$ cat src/rtl/gate_input_debouncer_pkg.sv
// Shared types and defaults for the two-channel gate input conditioner.
// Optional edge pulses are enabled with macro DEBOUNCE_EDGE_PULSE_EN.
package gate_cond_pkg;

  typedef enum logic [1:0] {
    S_LOW  = 2'd0,
    S_RISE = 2'd1,
    S_HIGH = 2'd2,
    S_FALL = 2'd3
  } deb_state_e;

  localparam int DEBOUNCE_CYCLES_DEF = 4;

endpackage

$ cat src/rtl/gate_input_debouncer_if.sv
// Raw/clean signal bundle between the pin side and the AND gate consumer.
// Edge-pulse signals exist only when DEBOUNCE_EDGE_PULSE_EN is defined.
interface gate_input_debouncer_if;
  logic a_raw;
  logic b_raw;
  logic a_clean;
  logic b_clean;
  logic stable;
`ifdef DEBOUNCE_EDGE_PULSE_EN
  logic a_rise;
  logic a_fall;
  logic b_rise;
  logic b_fall;

  modport master (output a_raw, b_raw,
                  input  a_clean, b_clean, stable, a_rise, a_fall, b_rise, b_fall);
  modport slave  (input  a_raw, b_raw,
                  output a_clean, b_clean, stable, a_rise, a_fall, b_rise, b_fall);
`else
  modport master (output a_raw, b_raw, input  a_clean, b_clean, stable);
  modport slave  (input  a_raw, b_raw, output a_clean, b_clean, stable);
`endif
endinterface

$ cat src/rtl/gate_input_debouncer_channel.sv
// One debounce channel: 2-flop synchroniser, 4-state FSM with hold counter.
// DEBOUNCE_EDGE_PULSE_EN adds registered one-cycle rise/fall pulses.
module debounce_channel
  import gate_cond_pkg::*;
#(
  parameter int DEBOUNCE_CYCLES = DEBOUNCE_CYCLES_DEF
) (
  input  logic clk,
  input  logic rst,
  input  logic i_raw,
  output logic o_clean,
  output logic o_settled
`ifdef DEBOUNCE_EDGE_PULSE_EN
  ,
  output logic o_rise,
  output logic o_fall
`endif
);

  localparam int CNT_W = $clog2(DEBOUNCE_CYCLES + 1);
  localparam logic [CNT_W-1:0] CNT_LAST = CNT_W'(DEBOUNCE_CYCLES - 1);
  localparam logic [CNT_W-1:0] CNT_ONE  = CNT_W'(1);

  logic             r_s1, r_s2;
  deb_state_e       r_state, w_state_nxt;
  logic [CNT_W-1:0] r_cnt, w_cnt_nxt;
  logic             w_last;

  always_ff @(posedge clk or posedge rst) begin
    if (rst) begin
      r_s1 <= 1'b0;
      r_s2 <= 1'b0;
    end else begin
      r_s1 <= i_raw;
      r_s2 <= r_s1;
    end
  end

  assign w_last = (r_cnt == CNT_LAST);

  always_ff @(posedge clk or posedge rst) begin
    if (rst) begin
      r_state <= S_LOW;
      r_cnt   <= '0;
    end else begin
      r_state <= w_state_nxt;
      r_cnt   <= w_cnt_nxt;
    end
  end

  // Counter only runs in the two checking states and stops at CNT_LAST.
  always_comb begin
    w_state_nxt = r_state;
    w_cnt_nxt   = r_cnt;
    case (r_state)
      S_LOW: begin
        if (r_s2) begin
          w_state_nxt = S_RISE;
          w_cnt_nxt   = CNT_ONE;
        end else begin
          w_cnt_nxt = '0;
        end
      end
      S_RISE: begin
        if (!r_s2) begin
          w_state_nxt = S_LOW;
          w_cnt_nxt   = '0;
        end else if (w_last) begin
          w_state_nxt = S_HIGH;
          w_cnt_nxt   = '0;
        end else begin
          w_cnt_nxt = r_cnt + CNT_ONE;
        end
      end
      S_HIGH: begin
        if (!r_s2) begin
          w_state_nxt = S_FALL;
          w_cnt_nxt   = CNT_ONE;
        end
      end
      S_FALL: begin
        if (r_s2) begin
          w_state_nxt = S_HIGH;
          w_cnt_nxt   = '0;
        end else if (w_last) begin
          w_state_nxt = S_LOW;
          w_cnt_nxt   = '0;
        end else begin
          w_cnt_nxt = r_cnt + CNT_ONE;
        end
      end
      default: begin
        w_state_nxt = S_LOW;
        w_cnt_nxt   = '0;
      end
    endcase
  end

  // Pure decode of the state flops; S_HIGH/S_FALL share bit 1 so clean is a flop bit.
  always_comb begin
    o_clean   = (r_state == S_HIGH) || (r_state == S_FALL);
    o_settled = (r_state == S_LOW)  || (r_state == S_HIGH);
  end

`ifdef DEBOUNCE_EDGE_PULSE_EN
  logic r_rise, r_fall;

  always_ff @(posedge clk or posedge rst) begin
    if (rst) begin
      r_rise <= 1'b0;
      r_fall <= 1'b0;
    end else begin
      r_rise <= (r_state == S_RISE) && (w_state_nxt == S_HIGH);
      r_fall <= (r_state == S_FALL) && (w_state_nxt == S_LOW);
    end
  end

  assign o_rise = r_rise;
  assign o_fall = r_fall;
`endif

endmodule

$ cat src/rtl/gate_input_debouncer.sv
// Two independent debounce channels feeding the AND gate's A/B inputs.
// DEBOUNCE_EDGE_PULSE_EN exposes per-channel rise/fall pulses on the interface.
module gate_input_debouncer
  import gate_cond_pkg::*;
#(
  parameter int DEBOUNCE_CYCLES = DEBOUNCE_CYCLES_DEF
) (
  input  logic                  clk,
  input  logic                  rst,
  gate_input_debouncer_if.slave bus
);

  localparam int NUM_CH = 2;

  logic [NUM_CH-1:0] w_raw, w_clean, w_settled;
`ifdef DEBOUNCE_EDGE_PULSE_EN
  logic [NUM_CH-1:0] w_rise, w_fall;
`endif

  assign w_raw = {bus.b_raw, bus.a_raw};

  for (genvar g = 0; g < NUM_CH; g++) begin : g_ch
    debounce_channel #(
      .DEBOUNCE_CYCLES(DEBOUNCE_CYCLES)
    ) u_ch (
      .clk      (clk),
      .rst      (rst),
      .i_raw    (w_raw[g]),
      .o_clean  (w_clean[g]),
      .o_settled(w_settled[g])
`ifdef DEBOUNCE_EDGE_PULSE_EN
      ,
      .o_rise   (w_rise[g]),
      .o_fall   (w_fall[g])
`endif
    );
  end

  assign bus.a_clean = w_clean[0];
  assign bus.b_clean = w_clean[1];
  assign bus.stable  = &w_settled;

`ifdef DEBOUNCE_EDGE_PULSE_EN
  assign bus.a_rise = w_rise[0];
  assign bus.a_fall = w_fall[0];
  assign bus.b_rise = w_rise[1];
  assign bus.b_fall = w_fall[1];
`endif

endmodule

$ cat src/flat_wrapper.sv
// flat-port wrapper written by rule: the top's interface ports become plain ports
module gate_input_debouncer_flat import gate_cond_pkg::*;
#(
  parameter int DEBOUNCE_CYCLES = DEBOUNCE_CYCLES_DEF
)
  (clk, rst, bus_a_raw, bus_b_raw, bus_a_clean, bus_b_clean, bus_stable);
  gate_input_debouncer_if bus_i ();
  input  logic clk;
  input  logic rst;
  input wire logic [$bits(bus_i.a_raw)-1:0] bus_a_raw;
  input wire logic [$bits(bus_i.b_raw)-1:0] bus_b_raw;
  output wire logic [$bits(bus_i.a_clean)-1:0] bus_a_clean;
  output wire logic [$bits(bus_i.b_clean)-1:0] bus_b_clean;
  output wire logic [$bits(bus_i.stable)-1:0] bus_stable;
  assign bus_i.a_raw = bus_a_raw;
  assign bus_i.b_raw = bus_b_raw;
  assign bus_a_clean = bus_i.a_clean;
  assign bus_b_clean = bus_i.b_clean;
  assign bus_stable = bus_i.stable;
  gate_input_debouncer #(.DEBOUNCE_CYCLES(DEBOUNCE_CYCLES)) u_core (.clk(clk), .rst(rst), .bus(bus_i));
endmodule
$ cat config.mk
export PLATFORM = ihp-sg13g2
export DESIGN_NAME = gate_input_debouncer_flat
export DESIGN_NICKNAME = d
export VERILOG_FILES = /design/src/rtl/gate_input_debouncer_pkg.sv /design/src/rtl/gate_input_debouncer_if.sv /design/src/rtl/gate_input_debouncer_channel.sv /design/src/rtl/gate_input_debouncer.sv /design/src/flat_wrapper.sv
export SDC_FILE = /design/constraint.sdc
export NUM_CORES = 1
export LEC_CHECK = 0
export BUFFER_PORTS_ARGS = -buffer_cell sg13g2_buf_2
export CAP_MARGIN = 5
export CORE_AREA = 20 20 83 86
export DETAILED_ROUTE_END_ITERATION = 8
export DIE_AREA = 0 0 103 106
export GPL_ROUTABILITY_DRIVEN = 1
export HOLD_SLACK_MARGIN = 0.08
export PLACE_DENSITY = 0.54
export SLEW_MARGIN = 25
export SYNTH_ARGS = -nofsm -noshare
export SYNTH_HDL_FRONTEND = slang
export SYNTH_HIERARCHICAL = 1
export SYNTH_SLANG_ARGS = --single-unit
$ cat constraint.sdc
create_clock -name clk -period 0.8 [get_ports clk]
set_input_delay 0 -clock clk [delete_from_list [all_inputs] [get_ports clk]]
set_output_delay 0 -clock clk [all_outputs]
set_load 0.05 [all_outputs]
After elaboration in Yosys (flattened, before gate mapping). Cells that the tools add are included.

Add/sub/neg operators: 2. Eq/ne operators: 16. Multiplexer cells: 26. Reduce and logical (&&, ||, !) cells: 9.

Operator list (count): 2-bit two-way mux (12); 3-bit two-way mux (8); 3-bit one-hot mux with 4 select lines (2); 2-bit one-hot mux with 4 select lines (2); 3-bit != test (second input constant) (4); 2-bit equality test (second input constant) (4); 2-bit != test (second input constant) (4); 4-bit AND reduction (2); 3-bit by 1-bit adder with 3-bit output (second input constant) (2); 3-bit by 2-bit equality test with 1-bit output (second input constant) (2); 2-bit by 1-bit equality test with 1-bit output (second input constant) (2); 2-bit zero test (2); 1-bit logical OR (4); 1-bit two-way mux (2); 2-bit AND reduction (1).

Bits in registers: 14. Bits of input ports: 4. Output and inout port bits: 3. Word-level logic and storage cells: 61.

Logic depth before layout (Yosys ltp). Gate-level depths: netlist of the first run.

Depth after elaboration: 4. Depth in mapped cells: 3.

Hierarchy. Netlist of the first run, hierarchy kept.

By module, submodules not included: debounce_channel (times used 2, cells each 26, area each 529.8 um2); gate_input_debouncer (times used 1, cells each 1, area each 9.1 um2).

Least setup slack after synthesis of the first run. No wires, ideal clock.

Path type: reg-to-reg. From: register u_core.g_ch[0].u_ch.r_state[1]. To: register u_core.g_ch[0].u_ch.r_cnt[2]. Setup time: 120 ps. Arrival: 731 ps. Required time: 680 ps. Slack: -51 ps. Stages on the path, launching flop included: 4. Path buffers: 0. Clock period less this slack: 851 ps. Cell sequence: dfrbpq_1 -> xor2_1 -> nand4_1 -> nand2_1.

Longest elaborated chain between the ends: 2. Elaborated cells on any way between the ends: 6. Those cells by class: eq/ne: 4; mux: 1; reduce/logical: 1.

Ends and longest elaborated chain: start: declaration (RTL line gate_input_debouncer_channel.sv:25) `deb_state_e r_state, w_state_nxt;`; start signal: assignment (RTL line gate_input_debouncer_channel.sv:46) `r_state <= w_state_nxt;`; 2-bit equality test, or another cell as far along (RTL line gate_input_debouncer_channel.sv:55) `case (r_state)`; 3-bit one-hot mux with 4 select lines / 2-bit != test (equally long branches); end signal: assignment (RTL line gate_input_debouncer_channel.sv:47) `r_cnt <= w_cnt_nxt;`; end: declaration (RTL line gate_input_debouncer_channel.sv:26) `logic [CNT_W-1:0] r_cnt, w_cnt_nxt;`.

Parallel ways exist; a longest one is shown, timed or not. A chain may end at the register's enable or synchronous reset.

Worst setup path after layout of the first run.
From: register u_core.g_ch[1].u_ch.r_state[0]. To: output bus_stable.

Longest elaborated chain between the ends: 3. Elaborated cells on any way between the ends: 4. Those cells by class: eq/ne: 1; reduce/logical: 3.

Ends and longest elaborated chain: start: declaration (RTL line gate_input_debouncer_channel.sv:25); start signal: assignment (RTL line gate_input_debouncer_channel.sv:46); 2-bit equality test / 2-bit zero test (equally long branches) (RTL line gate_input_debouncer_channel.sv:102) `o_settled = (r_state == S_LOW) || (r_state == S_HIGH);`; 1-bit logical OR (*) (RTL line gate_input_debouncer_channel.sv:102); named net u_core.w_settled[1] (RTL line gate_input_debouncer.sv:15) `logic [NUM_CH-1:0] w_raw, w_clean, w_settled;`; 2-bit AND reduction (*) (RTL line gate_input_debouncer.sv:41) `assign bus.stable = &w_settled;`; end: declaration (RTL line flat_wrapper.sv:14) `output wire logic [$bits(bus_i.stable)-1:0] bus_stable;`.

The timed path passes the listed nets; every way through them passes the cells marked *.

==> flow_metrics.env, run 1 <==
export IMPL_postSynthRegisterBits=14
export IMPL_crit_arrival_ns=0.72
export IMPL_drt_wl_total_um=1400
export IMPL_gp_congestion=0.473
export IMPL_routed_via_density=5.76
export IMPL_metal3_wirelength_um=606
export IMPL_area_delta_synth_final_pct=14.6
export IMPL_leakage_nw=164
export IMPL_dr_total_vias=392
export IMPL_post_synth_instance_area_mm2=0.00107
export IMPL_critical_path_max_fanout=5
export IMPL_floorplan_io_pins=7
export IMPL_layout_drive_gt1_share_pct=22.1
export IMPL_global_route_usage_total_pct=2.02
export IMPL_die_height_um=106
export IMPL_die_width_um=103
export IMPL_max_freq_mhz=1380
export IMPL_timing_final_crit_share_pct=90.4
export IMPL_post_synth_inst_count=53
export IMPL_fanout_violations=0
export IMPL_synth_top_cells_by_area="dfrbpq_1 64%, xor2_1 5.4%, inv_1 4.1%"
export IMPL_crit_path_end_kind="primary output"
export IMPL_synth_warnings=6
export IMPL_core_area_mm2=0.00377
export IMPL_worstSetupStartpointType="flip-flop"
export IMPL_grt_pass1_wl_um=2320
export IMPL_detail_route_wl_per_cell_um=20.6
export IMPL_first_pass_iters=4
export IMPL_maxSlewHeadroom_pct=92.4
export IMPL_hold_path_class="primary input to asynchronous set/reset pin"
export IMPL_maxCapViolCount=0
export IMPL_power_per_cell_area_mw_per_mm2=1740
export IMPL_numClockSinks=14
export IMPL_critical_path_required_ns=0.80
export IMPL_critPathKind="flip-flop to primary output"
export IMPL_peakVddDrop_v=0.00754
export IMPL_rsz_0062_raised_after_global_routing="no"
export IMPL_period_minus_slack_ns=0.723
export IMPL_mostFrequentLayoutCells="12 x dfrbpq_1, 10 x buf_2, 8 x inv_1"
export IMPL_post_place_cells=63
export IMPL_ant_nets=0
export IMPL_number_of_nets_produced_by_synthesis=57
export IMPL_worst_setup_hold_path_clk_slew_ns=0.07
export IMPL_slew_limit_fails=0
export IMPL_grt_pass1_vias=403
export IMPL_timing_worst_slew_pin_value_ns=0.189
export IMPL_synth_distinct_cells=13
export IMPL_totalNegativeSetupSlack_ns=0
export IMPL_tap_cell_count=0
export IMPL_sequential_element_share_of_the_synthesized_area_pct=64.2
export IMPL_htreeDepth=1
export IMPL_layout_commonest_cell="dfrbpq_1"
export IMPL_mean_instance_size_in_the_synthesized_netlist_um2=20.2
export IMPL_netlist_top_cell_by_area="dfrbpq_1"
export IMPL_postCtsSetupBuffers=0
export IMPL_grt_max_degree=8
export IMPL_finish_cell_count_without_fillers=68
export IMPL_initial_core_util_pct=28.3
export IMPL_cts_inserted_buffers=3
export IMPL_synthDominantCellAreaShare_pct=64.2
export IMPL_initial_antenna_violation_count=0
export IMPL_clkLatencyLatePin_ns=0.17
export IMPL_tritoncts="built"
export IMPL_timing_hold_ws_ns=0.178
export IMPL_cts_root_buffer="buf_2"
export IMPL_floorplan_die_area_mm2=0.0109
export IMPL_drt_iter0_markers=30
export IMPL_finalClockSkew_ns=0.000122
export IMPL_num_nets_final=74
export IMPL_report_final_hold_viol_count=0
export IMPL_rows=16
export IMPL_setup_violations_final=0
export IMPL_wl_metal4_um=11
export IMPL_dp_hpwl_um=1050
export IMPL_grt_remaining_overflow=0
export IMPL_diodes=0
export IMPL_outcome="completed"
export IMPL_numPortBuffers=6
export IMPL_metal2_length_um=785
export IMPL_drc=0
export IMPL_total_power_w=0.00214
export IMPL_cts_root_to_sink_buffers=2
area by class of cell:
type / instances / area [um2]
inverter: 8 / 43.5
timing repair buffer: 12 / 125
sequential: 14 / 689
multi-input combinational: 31 / 339
clock buffer: 3 / 27.2
fill: 255 / 2550
Yosys cell counts (all sizes together):
| cell type | n |
|---|---|
| xor2 | 4 |
| nand2 | 4 |
| o21ai | 4 |
| nand3 | 4 |
| mux2 | 2 |
| and4 | 2 |
| inv | 8 |
| a21oi | 2 |
| nand4 | 4 |
| nand3b | 2 |
| and2 | 1 |
| dfrbpq | 14 |
| nor2 | 2 |
critical path: stages (launching register included):
cell and delay, ns:
dfrbpq_1 0.20, buf_2 0.09, inv_1 0.05, and2_1 0.09, buf_4 0.12
registers in the layout (all words and copies together) (netlist names):
signal	count
u_core/g_ch.u_ch/r_cnt	6
u_core/g_ch.u_ch/r_s2	2
u_core/g_ch.u_ch/r_state	4
u_core/g_ch.u_ch/r_s1	2
power breakdown:
group	internal (W)	switching [W]	total, W
clock	0.0000754	0.000128	0.000204
sequential	0.00122	0.000144	0.00137
combinational	0.000256	0.000310	0.000566
total	0.00155	0.000582	0.00214
logic make-up after synthesis:
kind of cell              share of synthesized area (%)
AOI/OAI and AO/OA                                  5.09
xor gates and xnor gates                           5.43
buffers and inverters                              4.07
DFF                                                64.2
muxes                                              3.74
and+or+nand+nor                                    17.5
metrics by stage:
step,instance area [um2],setup slack [ns],util [%]
floorplan,1070,0.0700,-
global placement,1160,0.0998,30.6
detailed placement,1160,0.0995,30.6
CTS,1220,0.0178,32.2
global route,1220,0.0108,32.5
finish,1220,0.0769,32.5
routing by layer:
layer   up-vias  GRT usage, %  share of wire [%]
Metal1      224             -                  -
Metal2      164          5.75                 56
Metal5        -             0                  0
Metal3        4          2.80                 43
Metal4        0             0               0.78
worst paths after layout:
path,slack [ns],end,depth (start not counted),from
worst max-delay path,0.08,bus_stable,4,u_core/g_ch[1].u_ch/r_state[0]
min in group clk,0.21,u_core/g_ch[0].u_ch/r_s2,0,u_core/g_ch[0].u_ch/r_s1
worst min-delay path,0.18,u_core/g_ch[1].u_ch/r_s1,2,rst
worst min register to register,0.21,u_core/g_ch[0].u_ch/r_s2,0,u_core/g_ch[0].u_ch/r_s1
worst max register to register,0.08,u_core/g_ch[0].u_ch/r_state[1],2,u_core/g_ch[0].u_ch/r_cnt[0]
max in group asynchronous,0.60,u_core/g_ch[0].u_ch/r_cnt[2],2,rst
repair_timing:
action	4_1_cts	5_1_grt
hold buffers	2	0
endpoints found under the hold margin	2	0
resized for setup	0	3
endpoints found under the setup margin	0	1
No activity file was read; power rests on OpenSTA's default activity.
==> run 2: changes to the inputs <==
--- a/config.mk
+++ b/config.mk
@@ -5,6 +5,7 @@
 export SDC_FILE = /design/constraint.sdc
 export NUM_CORES = 1
 export LEC_CHECK = 0
+export ABC_AREA = 1
 export BUFFER_PORTS_ARGS = -buffer_cell sg13g2_buf_2
 export CAP_MARGIN = 5
 export CORE_AREA = 20 20 83 86
@@ -12,7 +13,7 @@
 export DIE_AREA = 0 0 103 106
 export GPL_ROUTABILITY_DRIVEN = 1
 export HOLD_SLACK_MARGIN = 0.08
-export PLACE_DENSITY = 0.54
+export PLACE_DENSITY = 0.55
 export SLEW_MARGIN = 25
 export SYNTH_ARGS = -nofsm -noshare
 export SYNTH_HDL_FRONTEND = slang
==> run 2 against run 1 <==
  * Clock-buffer cell count unchanged
  * Wire length is 5.8% higher
  * Via count rose by 4.3%
  * Power decreased by 0.35%
  * Synthesized area is 3.9% higher
  * Worst setup slack better by 0.037 ns
  * Sequential share of layout area down 0.30 points
  * Hold slack got worse by 0.0023 ns
  * Non-clock buffer count fell by 4
  * Sequential power hardly changed
  * Clock power up 4%
  * Core utilization unchanged
  * Largest power group unchanged
  * Highest routed layer unchanged
==> flow_metrics.env, run 2 <==
export IMPL_total_power_w=0.00213
export IMPL_pwr_share_comb_pct=26.4
export IMPL_layout_drive_gt1_share_pct=19.5
export IMPL_timing_final_crit_share_pct=85.8
export IMPL_max_freq_mhz=1460
export IMPL_synth_simple_area_share_pct=25.8
export IMPL_globalRoute_busiestLayer="Metal2"
export IMPL_global_route_usage_total_pct=2.25
export IMPL_tritoncts="built"
export IMPL_netSwitchingPower_w=0.000630
export IMPL_power_sequential_fraction_pct=63.6
export IMPL_power_per_cell_area_mw_per_mm2=1740
export IMPL_synth_warnings=6
export IMPL_maxCapViolCount=0
export IMPL_post_synth_inst_count=66
export IMPL_clock_power_share_pct=10.0
export IMPL_yosys_area_share_xor_xnor_pct=2.61
export IMPL_cp_depth=3
export IMPL_cts_root_to_sink_buffers=2
export IMPL_largest_reg_flops=6
export IMPL_synth_compound_area_share_pct=4.90
export IMPL_crit_path_max_cell_delay_ns=0.25
export IMPL_fanout_violations=0
export IMPL_number_of_nets_produced_by_synthesis=70
export IMPL_layout_top_registers="u_core/g_ch.u_ch/r_cnt x6, u_core/g_ch.u_ch/r_state x4"
export IMPL_first_pass_iters=2
export IMPL_largest_register="u_core/g_ch.u_ch/r_cnt"
export IMPL_synthMuxAreaShare_pct=0
export IMPL_timing_worst_slew_pin_value_ns=0.210
export IMPL_floorplan_die_area_mm2=0.0109
export IMPL_worst_r2r_setup_slack_ns=0.11
export IMPL_period_minus_slack_ns=0.687
export IMPL_area_delta_synth_final_pct=10.3
export IMPL_hold_path_class="primary input to asynchronous set/reset pin"
export IMPL_detail_route_wl_per_cell_um=19.3
export IMPL_dp_hpwl_um=1080
export IMPL_worst_path_dominant_cell_family="flip-flops"
export IMPL_post_synth_instance_area_mm2=0.00111
export IMPL_rsz_0062_raised_after_global_routing="no"
export IMPL_reg2reg_to="u_core/g_ch[1].u_ch/r_cnt[1]"
export IMPL_num_nets_final=83
export IMPL_rows=16
export IMPL_numPortBuffers=6
export IMPL_sw_frac_of_total_pct=29.6
export IMPL_synthDominantCellAreaShare_pct=61.8
export IMPL_worst_r2r_path_depth=3
export IMPL_die_height_um=106
export IMPL_routed_via_density=5.31
export IMPL_numClockSinks=14
export IMPL_grt_pass1_wl_um=2560
export IMPL_drc=0
export IMPL_worstPathBufferInverterCount=0
export IMPL_critPathLaunch="u_core/g_ch[1].u_ch/r_state[1]"
export IMPL_critPathCapture="u_core/g_ch[1].u_ch/r_cnt[1]"
export IMPL_clkLatencyLatePin_ns=0.18
export IMPL_leakage_nw=162
export IMPL_initial_core_util_pct=29.4
export IMPL_slew_limit_fails=0
export IMPL_global_route_usage_metal4_pct=0
export IMPL_grt_remaining_overflow=0
export IMPL_mean_instance_size_in_the_synthesized_netlist_um2=16.8
export IMPL_crit_reg2reg_launch="u_core/g_ch[1].u_ch/r_state[1]"
export IMPL_post_dp_cell_area_mm2=0.00116
export IMPL_core_area_mm2=0.00377
export IMPL_grt_max_degree=8
export IMPL_maxSlewHeadroom_pct=91.6
export IMPL_main_combinational_cell_family_by_area_after_synthesis="simple AND/OR/NAND/NOR gates"
export IMPL_initial_antenna_violation_count=0
export IMPL_ant_nets=0
export IMPL_report_final_hold_viol_count=0
export IMPL_critPathKind="flip-flop to flip-flop"
export IMPL_synth_top_cells_by_area="dfrbpq_1 62%, nand2_1 9.2%, nor2_1 3.9%"
export IMPL_gp_congestion=0.478
export IMPL_netlist_top_cell_by_area="dfrbpq_1"
export IMPL_sequential_element_share_of_the_synthesized_area_pct=61.8
export IMPL_synth_common_cells="14 x dfrbpq_1, 14 x nand2_1, 6 x inv_1, 6 x nor2_1"
export IMPL_outcome="completed"
export IMPL_grt_pass1_vias=461
export IMPL_finalClockSkew_ns=0.000221
export IMPL_dr_total_vias=409
export IMPL_cts_inserted_buffers=3
export IMPL_worstSetupStartpointType="flip-flop"
export IMPL_tap_cell_count=0
export IMPL_drt_wl_total_um=1480
export IMPL_drt_iter0_markers=8
export IMPL_synth_distinct_cells=14
export IMPL_crit_path_top_delay_cell="dfrbpq_1"
export IMPL_peakVddDrop_v=0.00596
export IMPL_use_metal3_pct=3.19
export IMPL_critical_path_cell_chain="xor2_1 -> nand3_1 -> nand2_1"
export IMPL_crit_path_end_kind="flip-flop"
export IMPL_worst_setup_hold_path_clk_slew_ns=0.08
export IMPL_mostFrequentLayoutCells="14 x nand2_1, 14 x dfrbpq_1, 9 x buf_2"
export IMPL_htreeDepth=1
export IMPL_postLayoutCoreUtil_pct=32.5
export IMPL_floorplan_io_pins=7
export IMPL_groute_layer_metal2_usage_pct=6.30
export IMPL_postSynthRegisterBits=14
export IMPL_setup_violations_final=0
export IMPL_synth_top_flop_cell="dfrbpq_1"
export IMPL_fillCellCount=259
export IMPL_critical_path_max_fanout=5
export IMPL_diodes=0
export IMPL_crit_arrival_ns=0.75
export IMPL_cts_root_buffer="buf_2"
export IMPL_intPower_w=0.00150
export IMPL_final_design_area_no_fill_mm2=0.00122
export IMPL_die_width_um=103
export IMPL_totalNegativeSetupSlack_ns=0
export IMPL_postCtsResizedCells=0
export IMPL_critical_path_required_ns=0.87
[run 2: cell count changes after synthesis, sizes merged, moves of 4 or more]
cell    before  now
nor2         2    8
nand2b       0    4
nand4        4    0
nand2        4   15
[run 2: cell type report]
type	count	area (um2)	share of cell area, %
sequential	14	686	56.0
clock buffer	3	27.2	2.22
multi-input combinational	43	370	30.2
inverter	9	54.4	4.44
timing repair buffer	8	87.1	7.11
[run 2: power groups by stage]
stage	Sequential [W]	Clock (W)	Combinational [W]
5_1_grt	0.00137	0.000247	0.000638
3_3_place_gp	0.00137	0	0.000566
6_report	0.00136	0.000212	0.000562
3_5_place_dp	0.00137	0	0.000565
4_1_cts	0.00136	0.000221	0.000574
2_1_floorplan	0.00142	0	0.000361
[run 2: worst reg2reg max path: stages (launching register included)]
cell and delay, ns:
dfrbpq_1 0.25, xor2_1 0.18, nand3_1 0.11, nand2_1 0.04
[run 2: per-stage QoR]
step / worst slack, ns / instances / hold slack, ns
2_1_floorplan: 0.0318 / 66 / 0.0322
3_3_place_gp: 0.147 / 72 / 0.0911
3_5_place_dp: 0.131 / 72 / 0.0910
4_1_cts: 0.0977 / 77 / 0.184
5_1_grt: 0.0386 / 77 / 0.185
6_report: 0.113 / 77 / 0.175
[run 2: how the worst min path moves through the flow]
stage          slack, ns  cells past startpoint                        to  startpoint
4_1_cts             0.18                      2  u_core/g_ch[0].u_ch/r_s1         rst
3_3_place_gp        0.09                      1  u_core/g_ch[0].u_ch/r_s1   bus_a_raw
3_5_place_dp        0.09                      1  u_core/g_ch[1].u_ch/r_s1   bus_b_raw
2_1_floorplan       0.03                      0  u_core/g_ch[0].u_ch/r_s1   bus_a_raw
5_1_grt             0.18                      2  u_core/g_ch[0].u_ch/r_s1         rst
6_report            0.18                      2  u_core/g_ch[0].u_ch/r_s1         rst
[run 2: kinds of logic (layout without fill, tap and decap cells)]
group | after synthesis | count (layout)
AO/OA/AOI/OAI | 6 | 6
XOR/XNOR | 2 | 2
AND/OR/NAND/NOR | 35 | 35
flip-flops | 14 | 14
buffers and inverters | 9 | 20
[run 2: layer usage]
layer / part of all wire (%) / vias to the layer above / routed length [um]
Metal1: - / 238 / -
Metal2: 55 / 169 / 819
Metal3: 44 / 2 / 657
Metal4: 0.47 / 0 / 7
Metal5: 0 / - / 0
[run 2: repair_timing]
action,4_1_cts,5_1_grt
setup buffers,0,0
endpoints found under the hold margin,2,0
hold buffers,2,0
